File: config.mk
export PLATFORM = asap7
export DESIGN_NAME = packet_assembler
export DESIGN_NICKNAME = d
export VERILOG_FILES = /design/src/rtl/packet_assembler_pkg.sv /design/src/rtl/sync_edge.sv /design/src/rtl/packet_assembler.sv
export SDC_FILE = /design/constraint.sdc
export NUM_CORES = 1
export LEC_CHECK = 0
export BUFFER_PORTS_ARGS = -buffer_cell BUFx3_ASAP7_75t_R
export CAP_MARGIN = 25
export CORE_MARGIN = 1
export CORE_UTILIZATION = 53
export CORNER = BC
export CTS_BUF_LIST = BUFx8_ASAP7_75t_R
export DETAILED_ROUTE_END_ITERATION = 16
export MAX_ROUTING_LAYER = M5
export PLACE_DENSITY = 0.8
export RECOVER_POWER = 100
export SLEW_MARGIN = 20
export SYNTH_ARGS = -nofsm -noshare
export SYNTH_HDL_FRONTEND = slang
export SYNTH_SLANG_ARGS = --single-unit
File: constraint.sdc
# times in ps, capacitances in fF
create_clock -name clk -period 170 [get_ports clk]
set_clock_uncertainty 10 [all_clocks]
set_input_delay 34 -clock clk [delete_from_list [all_inputs] [get_ports clk]]
set_output_delay 34 -clock clk [all_outputs]
set_load 1 [all_outputs]
File: src/rtl/packet_assembler_pkg.sv
// Shared constants and types for the packet assembler and the instruction-memory writer.
package packet_assembler_pkg;

    localparam int unsigned PA_PKT_W  = 8;
    localparam int unsigned PA_NPKT   = 4;
    localparam int unsigned PA_WORD_W = PA_NPKT * PA_PKT_W;
    localparam logic [PA_WORD_W-1:0] PA_END_WORD = 32'hFFFF_FFFF;

    typedef logic [PA_WORD_W-1:0] instr_word_t;

    // Width needed to count 0..n packets inclusive.
    function automatic int unsigned cnt_w(input int unsigned n);
        return $clog2(n + 1);
    endfunction

endpackage

File: src/rtl/sync_edge.sv
// Multi-flop synchronizer for an asynchronous strobe followed by a rising-edge pulse.
module sync_edge #(
    parameter int unsigned STAGES = 2
) (
    input  logic clk,
    input  logic rst_n,
    input  logic async_in,
    output logic pulse_c
);

    logic [STAGES-1:0] sync_q;
    logic              edge_q;

    always_ff @(posedge clk or negedge rst_n) begin
        if (!rst_n) begin
            sync_q <= '0;
            edge_q <= 1'b0;
        end else begin
            sync_q <= STAGES'({sync_q, async_in});
            edge_q <= sync_q[STAGES-1];
        end
    end

    assign pulse_c = sync_q[STAGES-1] & ~edge_q;

endmodule

File: src/rtl/packet_assembler.sv
// Assembles NPKT byte packets (first packet in the MSBs) into one instruction word for the loader FSM.
module packet_assembler
    import packet_assembler_pkg::*;
#(
    parameter int unsigned PKT_W       = PA_PKT_W,
    parameter int unsigned NPKT        = PA_NPKT,
    parameter logic [NPKT*PKT_W-1:0] END_WORD = PA_END_WORD,
    parameter int unsigned SYNC_STAGES = 2,
    localparam int unsigned WORD_W     = NPKT * PKT_W,
    localparam int unsigned CNT_W      = cnt_w(NPKT)
) (
    input  logic              clk,
    input  logic              rst,
    input  logic [PKT_W-1:0]  data_in,
    input  logic              strobe_in,
    input  logic              activreg,
    input  logic              rstcont,
    output logic [WORD_W-1:0] instr,
    output logic              listo,
    output logic              opcode,
    output logic [CNT_W-1:0]  pkt_cnt,
    output logic              overrun
);

    logic              acc_c;
    logic              accept_c;
    logic              last_c;
    logic [WORD_W-1:0] shift_q;
    logic [WORD_W-1:0] shift_next_c;

    sync_edge #(
        .STAGES (SYNC_STAGES)
    ) u_sync_edge (
        .clk      (clk),
        .rst_n    (rst),
        .async_in (strobe_in),
        .pulse_c  (acc_c)
    );

    // Packets are taken only while the FSM is collecting and no finished word is pending.
    assign accept_c     = acc_c & activreg & ~rstcont & ~listo & ~opcode;
    assign last_c       = (pkt_cnt == CNT_W'(NPKT - 1));
    assign shift_next_c = WORD_W'({shift_q, data_in});

    always_ff @(posedge clk or negedge rst) begin
        if (!rst) begin
            shift_q <= '0;
            instr   <= '0;
            pkt_cnt <= '0;
            listo   <= 1'b0;
            opcode  <= 1'b0;
            overrun <= 1'b0;
        end else begin
            if (acc_c && !accept_c) begin
                overrun <= 1'b1;
            end
            if (rstcont) begin
                pkt_cnt <= '0;
                listo   <= 1'b0;
            end else if (accept_c) begin
                shift_q <= shift_next_c;
                pkt_cnt <= pkt_cnt + CNT_W'(1);
                // Completing packet publishes the word on the same edge.
                if (last_c) begin
                    instr  <= shift_next_c;
                    listo  <= 1'b1;
                    opcode <= (shift_next_c == END_WORD);
                end
            end
        end
    end

endmodule

Word level (Yosys, flattened, before mapping)
Cells that the tools add are included.
{"block": "word_totals", "regBits": 65, "latchBits": 0, "ramBits": 0, "rom_bits": 0, "input_bits": 13, "mem_count": 0}
{"block": "classes", "add_sub_neg": 1, "multipliers": 0, "div": 0, "magnitude_cmp": 0, "eq_ne": 2, "shift": 0, "muxes": 5, "n_bitwise": 9, "reduce_logical": 7}
{"operator": "32-bit == test (second input constant)", "n": 1}
{"operator": "3-bit 2-to-1 mux", "n": 2}
{"operator": "1-bit AND", "n": 5}
{"operator": "1-bit NOT", "n": 4}
{"operator": "2-bit AND reduction", "n": 2}
{"operator": "2-bit nonzero test", "n": 2}
{"operator": "3-bit by 1-bit adder with 3-bit output (second input constant)", "n": 1}
{"operator": "3-bit by 2-bit == test with 1-bit output (second input constant)", "n": 1}
{"operator": "1-bit 2-to-1 mux", "n": 3}
{"operator": "3-bit AND reduction", "n": 1}
{"operator": "1-bit logical AND", "n": 1}
{"operator": "1-bit zero test", "n": 1}

Logic depth before layout (Yosys ltp)
Gate-level depths: netlist of the first run.
{"block": "depth", "depth_word": 8, "ltp_mapped": 6}

Hierarchy
A second synthesis of the first run with hierarchy kept.
{"block": "hier_totals", "cells_unflattened": 263, "hier_area_um2": 42.136}
{"module": "packet_assembler", "n_inst": 1, "cells_per_inst": 256, "area_per_inst_um2": 40.693}
{"module": "sync_edge", "n_inst": 1, "cells_per_inst": 7, "area_per_inst_um2": 1.443}

Least setup slack after synthesis of the first run
No wires, ideal clock.
{"block": "synth_path", "kind": "register -> register", "start": "register listo", "end": "register pkt_cnt[2]", "setup_time_ps": 14.6, "arrival_time_ps": 153.2, "setup_slack_ps": -7.8, "path_stages_with_launch": 6, "path_cell_list": "DFFASRHQNx1 AND2x2 AND5x2 BUFx3 AND5x1 AO21x2"}
{"block": "synth_via", "elab_chain_len": 4}
{"item": "start: declaration", "line": "packet_assembler.sv:19", "rtl": "output logic listo,"}
{"item": "start signal: assignment", "line": "packet_assembler.sv:50", "rtl": "listo <= 1'b0;"}
{"item": "start signal: assignment", "line": "packet_assembler.sv:59", "rtl": "listo <= 1'b0;"}
{"item": "start signal: assignment", "line": "packet_assembler.sv:66", "rtl": "listo <= 1'b1;"}
{"item": "1-bit NOT", "line": "packet_assembler.sv:41", "rtl": "assign accept_c = acc_c & activreg & ~rstcont & ~listo & ~opcode;"}
{"item": "1-bit AND (2 in series)", "line": "packet_assembler.sv:41"}
{"item": "2-bit nonzero test (no line)"}
{"item": "end signal: assignment", "line": "packet_assembler.sv:62", "rtl": "pkt_cnt <= pkt_cnt + CNT_W'(1);"}
{"item": "end: declaration", "line": "packet_assembler.sv:21", "rtl": "output logic [CNT_W-1:0] pkt_cnt,"}
No other way between the ends.
A chain may end at the register's enable or synchronous reset.

Worst setup path after layout of the first run
{"block": "layout_path", "start": "register listo", "end": "register instr[21]"}
{"block": "layout_via", "elab_chain_len": 4}
{"item": "1-bit NOT", "line": "packet_assembler.sv:41"}
{"item": "1-bit AND (2 in series)", "line": "packet_assembler.sv:41"}
{"item": "3-bit AND reduction (no line)"}
{"item": "end signal: assignment", "line": "packet_assembler.sv:65", "rtl": "instr <= shift_next_c;"}
{"item": "end: declaration", "line": "packet_assembler.sv:18", "rtl": "output logic [WORD_W-1:0] instr,"}
No other way between the ends.

==> impl_metrics.env, run 1 <==
export IMPL_status="finished with violations"
export IMPL_failing_checks="negative setup slack"
export IMPL_worstHoldPathCells=3
export IMPL_synthesis_yosys_warnings=1
export IMPL_cp_start_kind="flop"
export IMPL_post_synth_top_count_cell="DFFASRHQNx1"
export IMPL_grt_max_degree=33
export IMPL_critical_path_startpoint="listo"
export IMPL_die_h_um=11.0
export IMPL_dp_worst_setup_slack_ps=-9.52
export IMPL_crit_path_max_fanout=25
export IMPL_drive_above_1_share_pct=42.9
export IMPL_grt_use_total_pct=11.9
export IMPL_clk_root_buffer_cell="BUFx8"
export IMPL_io_buffers=50
export IMPL_cts_num_sinks=65
export IMPL_total_power_mw=1.37
export IMPL_diodes=0
export IMPL_synthFlopType="DFFASRHQNx1"
export IMPL_synth_avg_cell_area_um2=0.161
export IMPL_yosys_top_cells_count="DFFASRHQNx1, INVx1, AOI21x1"
export IMPL_core_region_area_um2=79.9
export IMPL_critPathCaptureType="flop"
export IMPL_grt_pass1_wl_um=1420
export IMPL_place_gp_congestion=0.607
export IMPL_critPathArrivalTime_ps=200
export IMPL_power_static_leakage_nw=34.9
export IMPL_detail_route_iter0_violations=64
export IMPL_grt_pass1_vias=2959
export IMPL_drt_wl_total_um=882
export IMPL_floorplan_io_pins=51
export IMPL_clock_fmax_mhz=5430
export IMPL_power_density_nw_per_um2=23300
export IMPL_yosysSeqAreaShare_pct=57.2
export IMPL_cts_buffers=9
export IMPL_post_synth_top_area_cell="DFFASRHQNx1"
export IMPL_grt_overflow_total=0
export IMPL_nets=446
export IMPL_routed_via_count=3112
export IMPL_synth_cells=268
export IMPL_share_of_the_synthesized_area_in_the_top_cell_type_pct=57.2
export IMPL_chip_width_um=11.0
export IMPL_irDropWorstVdd_mv=7.04
export IMPL_cts_reportedPaths_clkPinSlew_ps=11
export IMPL_regToRegSetupSlack_ps=-14
export IMPL_finalCriticalPeriod_ps=184
export IMPL_post_synth_instance_area_um2=43.1
export IMPL_drc_errors=0
export IMPL_r2r_end="instr[21]"
export IMPL_std_cell_rows=33
export IMPL_post_route_worst_setup_slack_ps=-14.2
export IMPL_critPathRequiredTime_ps=186
export IMPL_max_clock_path_buffers=2
export IMPL_synth_area_leaders="DFFASRHQNx1, AOI21x1, OA21x2, INVx1, AND2x2"
export IMPL_floorplan_initialDensity_pct=53.9
export IMPL_fin_crit_sh_pct=108
export IMPL_antenna_violating_nets_post_route=0
export IMPL_hpwl_um=636
export IMPL_hold_path_startpoint="strobe_in"
export IMPL_floorplan_die_area_um2=121
export IMPL_clock_tree_htree_level_count=3
export IMPL_max_slew_margin_pct=65.2
export IMPL_yosys_register_bits=65
export IMPL_routed_length_per_instance_um=1.75
export IMPL_postSynth_asyncResetShare_pct=100
export IMPL_reg2regPathDepth=5
export IMPL_final_count_of_negative_setup_slack_endpoints=61
export IMPL_drv_slew=0
export IMPL_timing_setup_critical_path_class="flop to flop"
export IMPL_layout_core_utilization_pct=73.5
export IMPL_grt_setup_unrepaired="yes"
export IMPL_vias_per_cell=6.17
export IMPL_holdWs_ps=7.41
export IMPL_synthToLayoutAreaGrowth_pct=36.4
export IMPL_tritoncts="built"
export IMPL_hold_violations=0
export IMPL_whs_endpoint="u_sync_edge.sync_q[0]"
export IMPL_max_cap_violations=0
export IMPL_min_path_type="input pin to flop"
export IMPL_synth_distinct_cells=25
export IMPL_detail_route_first_pass_iterations=3
export IMPL_timing_worst_slew_pin_value_ps=112
export IMPL_clk_insertion_delay_late_ps=40
export IMPL_regToRegStartpoint="listo"
## layer usage
layer / vias to the layer above / share of wire [%] / routed length [µm] / GRT usage [%]
M5: 0 / 2.7 / 24 / 3.06
M3: 221 / 52 / 462 / 19.3
M4: 32 / 9.3 / 82 / 2.28
M6: 0 / 0 / 0 / -
M1: 1138 / - / - / -
M7: - / 0 / 0 / -
M2: 1721 / 35 / 313 / 19.9
## power breakdown
group	switching, mW	internal (mW)
clock	0.224	0.278
sequential	0.0453	0.555
combinational	0.134	0.131
## sequential cells by signal (all words and copies together), names as in the netlist
signal              flops
overrun                 1
shift_q                24
u_sync_edge.edge_q      1
instr                  32
u_sync_edge.sync_q      2
listo                   1
pkt_cnt                 3
opcode                  1
## placed cells by master (no fill, tap or decap), drive strengths merged
cell type	synthesis	layout
OR4	3	3
INV	46	52
OR5	3	3
NOR2	12	12
OA21	35	35
AND5	4	4
AND4	2	2
AO31	1	1
XNOR2	1	1
DFFASRHQN	65	65
OR3	12	12
AND3	1	1
NAND2	3	3
AOI21	36	36
BUF	15	115
AND2	17	17
AO21	11	11
TIEHI	1	65
## area by class of cell
class	instances	area [µm²]
clock inverters	6	0.394
well taps	66	1.92
tie cells	65	2.84
flip-flops and latches	65	24.6
fillers	422	21.1
clock buffers	10	1.75
repair buffers	105	9.96
multi-input cells	141	15.2
inverters	46	2.07
## worst max-delay path by stage
stage,endpoint,slack [ps]
2_1_floorplan,instr[30],-5
3_3_place_gp,instr[31],-9
3_5_place_dp,instr[31],-10
4_1_cts,instr[4],-12
5_1_grt,instr[4],-16
6_report,instr[21],-14
## per-stage QoR
step / area (µm²) / std cells / setup TNS, ps
after global placement: 55.3 / 479 / -215
after floorplan: 46.0 / 332 / -105
after global routing: 58.7 / 504 / -702
final: 58.7 / 504 / -549
after detailed placement: 55.3 / 479 / -274
after CTS: 58.3 / 503 / -357
## repair_timing
item                                   4_1_cts  5_1_grt
setup endpoints to repair                   52       62
resized for setup                            7       15
pin swaps                                    3        9
hold buffers                                 7        0
setup buffers                                1        0
endpoints found under the hold margin       34        0
gates cloned                                 0        1
## logic make-up (layout without fill, tap and decap cells)
| logic type | after synthesis | count (layout) | share of synthesized area, % |
|---|---|---|---|
| AOI/OAI and AO/OA | 83 | 83 | 20.9 |
| buffers and inverters | 61 | 167 | 8.70 |
| DFF | 65 | 65 | 57.2 |
| and+or+nand+nor | 57 | 57 | 12.8 |
| xor gates and xnor gates | 1 | 1 | 0.372 |
| other | 1 | 65 | 0.102 |
## critical path, cell delays in order, from the launching register on
cell and delay (ps):
DFFASRHQNx1 48, NAND2x1 8, OR5x1 41, BUFx6f 23, OA21x2 23, AOI21x1 9
Power figures use the tool's default switching activity.
==> run 2: changes to the inputs <==
--- a/config.mk
+++ b/config.mk
@@ -6,4 +6,5 @@
 export NUM_CORES = 1
 export LEC_CHECK = 0
+export ABC_AREA = 1
 export BUFFER_PORTS_ARGS = -buffer_cell BUFx3_ASAP7_75t_R
 export CAP_MARGIN = 25
==> constraint.sdc (replaced) <==
# times in ps, capacitances in fF
create_clock -name clk -period 170 [get_ports clk]
set_clock_uncertainty 10 [all_clocks]
set_input_delay 0 -clock clk [delete_from_list [all_inputs] [get_ports clk]]
set_output_delay 0 -clock clk [all_outputs]
set_load 1 [all_outputs]
==> impl_metrics.env, run 2 <==
export IMPL_share_of_the_synthesized_area_in_the_top_cell_type_pct=55.4
export IMPL_chip_width_um=11.2
export IMPL_critPathArrivalTime_ps=194
export IMPL_detail_route_iter0_violations=49
export IMPL_post_route_worst_setup_slack_ps=-9.38
export IMPL_post_synth_top_count_cell="DFFASRHQNx1"
export IMPL_synthToLayoutAreaGrowth_pct=43.8
export IMPL_cts_reportedPaths_clkPinSlew_ps=12
export IMPL_floorplan_die_area_um2=125
export IMPL_synth_area_leaders="DFFASRHQNx1, OAI21x1, NAND2x1, NOR2x1, INVx1"
export IMPL_detail_route_first_pass_iterations=4
export IMPL_routed_via_count=3208
export IMPL_grt_pass1_vias=3024
export IMPL_diodes=0
export IMPL_yosysSeqAreaShare_pct=55.4
export IMPL_floorplan_io_pins=51
export IMPL_grt_overflow_total=0
export IMPL_max_clock_path_buffers=2
export IMPL_status="finished with violations"
export IMPL_timing_worst_slew_pin_value_ps=127
export IMPL_clk_insertion_delay_late_ps=40
export IMPL_hold_violations=0
export IMPL_finalCriticalPeriod_ps=179
export IMPL_cts_num_sinks=65
export IMPL_failing_checks="negative setup slack"
export IMPL_register_bank_with_the_most_flops="instr"
export IMPL_yosys_top_cells_count="DFFASRHQNx1, INVx1, NAND2x1"
export IMPL_synth_distinct_cells=17
export IMPL_grt_util_m4_pct=3.31
export IMPL_yosys_register_bits=65
export IMPL_power_density_nw_per_um2=14700
export IMPL_synth_cells=304
export IMPL_drive_above_1_share_pct=36.3
export IMPL_clock_tree_htree_level_count=3
export IMPL_irDropWorstVdd_mv=7.10
export IMPL_cts_buffers=9
export IMPL_post_synth_instance_area_um2=44.5
export IMPL_clk_root_buffer_cell="BUFx8"
export IMPL_core_region_area_um2=81.3
export IMPL_antenna_violating_nets_post_route=0
export IMPL_final_cell_mix="BUFx3, DFFASRHQNx1, TIEHIx1, INVx1, BUFx2"
export IMPL_globalRoutem3Util_pct=18.1
export IMPL_vias_per_cell=5.55
export IMPL_min_path_type="input pin to flop"
export IMPL_std_cell_rows=33
export IMPL_synthesis_yosys_warnings=1
export IMPL_max_slew_margin_pct=60.3
export IMPL_grt_use_total_pct=11.1
export IMPL_max_cap_violations=0
export IMPL_timing_setup_critical_path_class="flop to flop"
export IMPL_number_of_flip_flops_in_the_largest_register=32
export IMPL_grt_pass1_wl_um=1350
export IMPL_power_static_leakage_nw=42.1
export IMPL_grt_setup_unrepaired="yes"
export IMPL_cp_start_kind="flop"
export IMPL_largest_registers="instr x32, shift_q x24, pkt_cnt x3"
export IMPL_finalSetupTns_ps=-222
export IMPL_routed_length_per_instance_um=1.50
export IMPL_nets=521
export IMPL_fin_crit_sh_pct=106
export IMPL_critPathCaptureType="flop"
export IMPL_synth_avg_cell_area_um2=0.146
export IMPL_drt_wl_total_um=867
export IMPL_critPathRequiredTime_ps=185
export IMPL_postSynth_asyncResetShare_pct=100
export IMPL_grt_max_degree=42
export IMPL_gr_usage_m2_pct=17.5
export IMPL_crit_path_max_fanout=7
export IMPL_layout_core_utilization_pct=78.7
export IMPL_post_synth_top_area_cell="DFFASRHQNx1"
export IMPL_layout_commonest_cell="BUFx3"
export IMPL_io_buffers=50
export IMPL_clock_fmax_mhz=5570
export IMPL_die_h_um=11.2
export IMPL_floorplan_initialDensity_pct=54.7
export IMPL_place_gp_congestion=0.570
export IMPL_hpwl_um=533
export IMPL_drc_errors=0
export IMPL_final_count_of_negative_setup_slack_endpoints=43
export IMPL_tritoncts="built"
export IMPL_drv_slew=0
export IMPL_synthFlopType="DFFASRHQNx1"
export IMPL_grt_busiest_layer="M3"
run 2: cell type report:
cell class / instances / area (µm²)
sequential: 65 / 24.6
inverter: 61 / 2.70
multi-input combinational: 164 / 16.5
clock buffer: 9 / 1.57
tap: 66 / 1.92
clock inverter: 6 / 0.423
timing repair buffer: 142 / 13.4
tie: 65 / 2.84
fill: 365 / 17.3
run 2: repair_timing:
item,4_1_cts,5_1_grt
hold buffers,47,0
gates resized for setup,2,36
pin swaps,1,6
endpoints found under the hold margin,88,0
setup endpoints to repair,37,51
setup buffers,6,13
gates cloned,0,3
run 2: per-layer routing:
layer | vias to the layer above | wire (µm)
M3 | 194 | 461
M1 | 1249 | -
M4 | 32 | 88
M7 | - | 0
M6 | 0 | 0
M2 | 1733 | 290
M5 | 0 | 26
run 2: worst paths after layout:
check	from	endpoint	slack (ps)	cells past startpoint
max in group asynchronous	rst	shift_q[8]	101	5
min in group asynchronous	rst	instr[14]	8	5
min reg2reg	u_sync_edge.sync_q[0]	u_sync_edge.sync_q[1]	20	1
max reg2reg	opcode	instr[29]	-9	8
max	opcode	instr[29]	-9	8
min	data_in[3]	shift_q[3]	1	5
run 2: report_power, final:
part           total [mW]  switching [mW]  internal (mW)  leakage [nW]
sequential          0.390        0.000621          0.389          7.29
combinational      0.0727          0.0439         0.0287          33.2
clock               0.476           0.222          0.254          1.65
run 2: cells by family after synthesis:
| family | share of synthesized area (%) |
|---|---|
| simple gates | 19.6 |
| flops | 55.4 |
| buf+inv | 8.75 |
| other cells | 0.0983 |
| compound gates | 16.2 |
run 2: through the flow:
stage	worst slack [ps]	power [mW]	cell area, µm²	hold slack, ps	std cells
global placement	-2.47	0.446	54.8	-9.78	495
CTS	-5.98	0.939	61.0	0.678	563
detailed placement	-3.31	0.446	54.8	-9.69	495
finish	-9.38	0.939	64.0	1.44	578
global route	-15.3	0.963	64.0	0.496	578
floorplan	-7.22	0.423	47.5	-26.9	368
run 2: worst max-delay path, stage by stage, from the launching register on:
cell         delay, ps
DFFASRHQNx1         42
AND2x2              21
NAND2x2             10
NOR2x2              14
NAND2x2             17
BUFx3               17
BUFx6f              16
NAND2x1              9
OAI21x1              6
==> run 3: changes to the inputs <==
- PLACE_DENSITY: 0.8 -> unset
- PLACE_DENSITY_LB_ADDON: unset -> 0.08
==> impl_metrics.env, run 3 (synthesis gave the netlist of run 2 again) <==
export IMPL_status="finished with violations"
export IMPL_failing_checks="negative setup slack"
export IMPL_drive_above_1_share_pct=33.5
export IMPL_min_path_type="input pin to flop"
export IMPL_critPathCaptureType="flop"
export IMPL_register_bank_with_the_most_flops="instr"
export IMPL_cts_num_sinks=65
export IMPL_floorplan_initialDensity_pct=54.7
export IMPL_power_static_leakage_nw=38.3
export IMPL_nets=513
export IMPL_power_density_nw_per_um2=14900
export IMPL_critPathMostFrequentCell="NAND2x2"
export IMPL_max_clock_path_buffers=2
export IMPL_core_region_area_um2=81.3
export IMPL_detail_route_first_pass_iterations=2
export IMPL_finalCriticalPeriod_ps=180
export IMPL_fin_crit_sh_pct=106
export IMPL_hold_path_startpoint="data_in[1]"
export IMPL_routed_length_per_instance_um=1.38
export IMPL_drt_wl_total_um=787
export IMPL_hold_violations=0
export IMPL_final_cell_mix="BUFx3, DFFASRHQNx1, TIEHIx1, INVx1, BUFx2"
export IMPL_worstHoldPathCells=5
export IMPL_detail_route_iter0_violations=84
export IMPL_timing_worst_slew_pin_value_ps=215
export IMPL_timing_setup_critical_path_class="flop to flop"
export IMPL_routed_via_count=3059
export IMPL_die_h_um=11.2
export IMPL_grt_pass1_vias=2923
export IMPL_grt_setup_unrepaired="yes"
export IMPL_r2r_end="instr[15]"
export IMPL_number_of_flip_flops_in_the_largest_register=32
export IMPL_chip_width_um=11.2
export IMPL_tritoncts="built"
export IMPL_post_route_worst_setup_slack_ps=-10.5
export IMPL_routed_top_layer="M5"
export IMPL_crit_chain="AND2x2 > NAND2x2 > NOR2x2 > NAND2x2 > BUFx12f > NAND2x1 > OAI21x1"
export IMPL_std_cell_rows=33
export IMPL_floorplan_io_pins=51
export IMPL_diodes=0
export IMPL_cts_reportedPaths_clkPinSlew_ps=11
export IMPL_clock_fmax_mhz=5540
export IMPL_layout_cell_area_non_filler_um2=62.0
export IMPL_total_power_mw=0.922
export IMPL_m3_wirelength_um=414
export IMPL_cp_start_kind="flop"
export IMPL_clk_root_buffer_cell="BUFx8"
export IMPL_clk_insertion_delay_late_ps=40
export IMPL_place_gp_congestion=0.545
export IMPL_antenna_violating_nets_post_route=0
export IMPL_crit_path_max_fanout=19
export IMPL_clock_tree_htree_level_count=3
export IMPL_cts_buffers=9
export IMPL_regArea_um2=24.6
export IMPL_hpwl_um=537
export IMPL_critPathArrivalTime_ps=195
export IMPL_critPathRequiredTime_ps=184
export IMPL_drv_slew=0
export IMPL_reg2regPathDepth=7
export IMPL_whs_endpoint="shift_q[1]"
export IMPL_multiInputGateArea_um2=16.2
export IMPL_vias_per_cell=5.36
export IMPL_placed_area_um2=54.9
export IMPL_critical_path_max_stage_delay_ps=42
export IMPL_irDropWorstVdd_mv=4.82
export IMPL_max_cap_violations=0
export IMPL_filler_cell_count=419
export IMPL_io_buffers=50
export IMPL_regToRegStartpoint="listo"
export IMPL_grt_overflow_total=0
export IMPL_holdWs_ps=2.60
export IMPL_dp_worst_setup_slack_ps=-1.60
export IMPL_grt_max_degree=66
export IMPL_drt_m2_wl_um=275
export IMPL_route_m4_wl_um=68
export IMPL_grt_use_total_pct=10.9
export IMPL_final_count_of_negative_setup_slack_endpoints=48
export IMPL_max_slew_margin_pct=32.8
export IMPL_regToRegSetupSlack_ps=-10
export IMPL_largest_registers="instr x32, shift_q x24, pkt_cnt x3"
export IMPL_drc_errors=0
export IMPL_synthToLayoutAreaGrowth_pct=39.3
export IMPL_floorplan_die_area_um2=125
export IMPL_critical_path_slowest_cell="DFFASRHQNx1"
export IMPL_grt_pass1_wl_um=1310
export IMPL_layout_commonest_cell="BUFx3"
run 3: cell types whose count changed in the layout (fill, tap and decap cells not counted):
cell | before | now
BUFx12f | 6 | 2
BUFx2 | 50 | 48
BUFx3 | 73 | 75
BUFx4f | 4 | 3
BUFx6f | 9 | 6
INVx1 | 59 | 63
INVx3 | 1 | 0
INVx4 | 2 | 0
NAND2x1 | 36 | 42
NAND2x2 | 12 | 6
run 3: what timing repair did:
| item | CTS | global route |
|---|---|---|
| resized for setup | 1 | 18 |
| endpoints found under the setup margin | 51 | 54 |
| hold buffers | 46 | 0 |
| setup buffers | 0 | 12 |
| hold endpoints to repair | 88 | 0 |
| pin swaps | 0 | 3 |
run 3: final cells by class:
cell class              count  share of cell area [%]
clock buffers               9                    2.54
clock inverters             7                   0.588
inverters                  61                    4.33
multi-input cells         164                    26.1
flip-flops and latches     65                    39.7
well taps                  66                    3.10
tie cells                  65                    4.59
repair buffers            134                    19.0
run 3: where the power goes:
group          internal, mW  total [mW]  switching [mW]
Clock                 0.250       0.461           0.211
Combinational        0.0279      0.0706          0.0427
Sequential            0.390       0.390        0.000620
Total                 0.667       0.922           0.255
run 3: worst max path at each step:
stage                  endpoint    from  slack [ps]  cells past startpoint
floorplan             instr[23]   listo          -7                      8
global placement     pkt_cnt[0]   listo         0.4                      6
detailed placement  shift_q[16]   listo          -2                      6
CTS                    instr[9]  opcode          -5                      7
global route          instr[15]   listo         -17                      7
finish                instr[15]   listo         -10                      7
run 3: worst max-delay path: cells and delay by family, from the launching register on:
family / cells / cell delay [ps]
buffers and inverters: 1 / 20
AO/OA/AOI/OAI: 1 / 7
flip-flops: 1 / 42
AND/OR/NAND/NOR: 5 / 77
run 3: stage by stage:
stage	setup TNS, ps	utilization (%)	std cells
after global placement	0	67.5	497
after detailed placement	-15.3	67.5	497
after global routing	-562	76.3	571
after CTS	-122	74.1	559
after floorplan	-174	-	368
final	-207	76.3	571
run 3: metal layers:
metal  GRT usage (%)  vias up
M6                 -        0
M1                 -     1234
M5              3.27        0
M4              2.99       35
M7                 -        -
M2              17.6     1641
M3              17.2      149
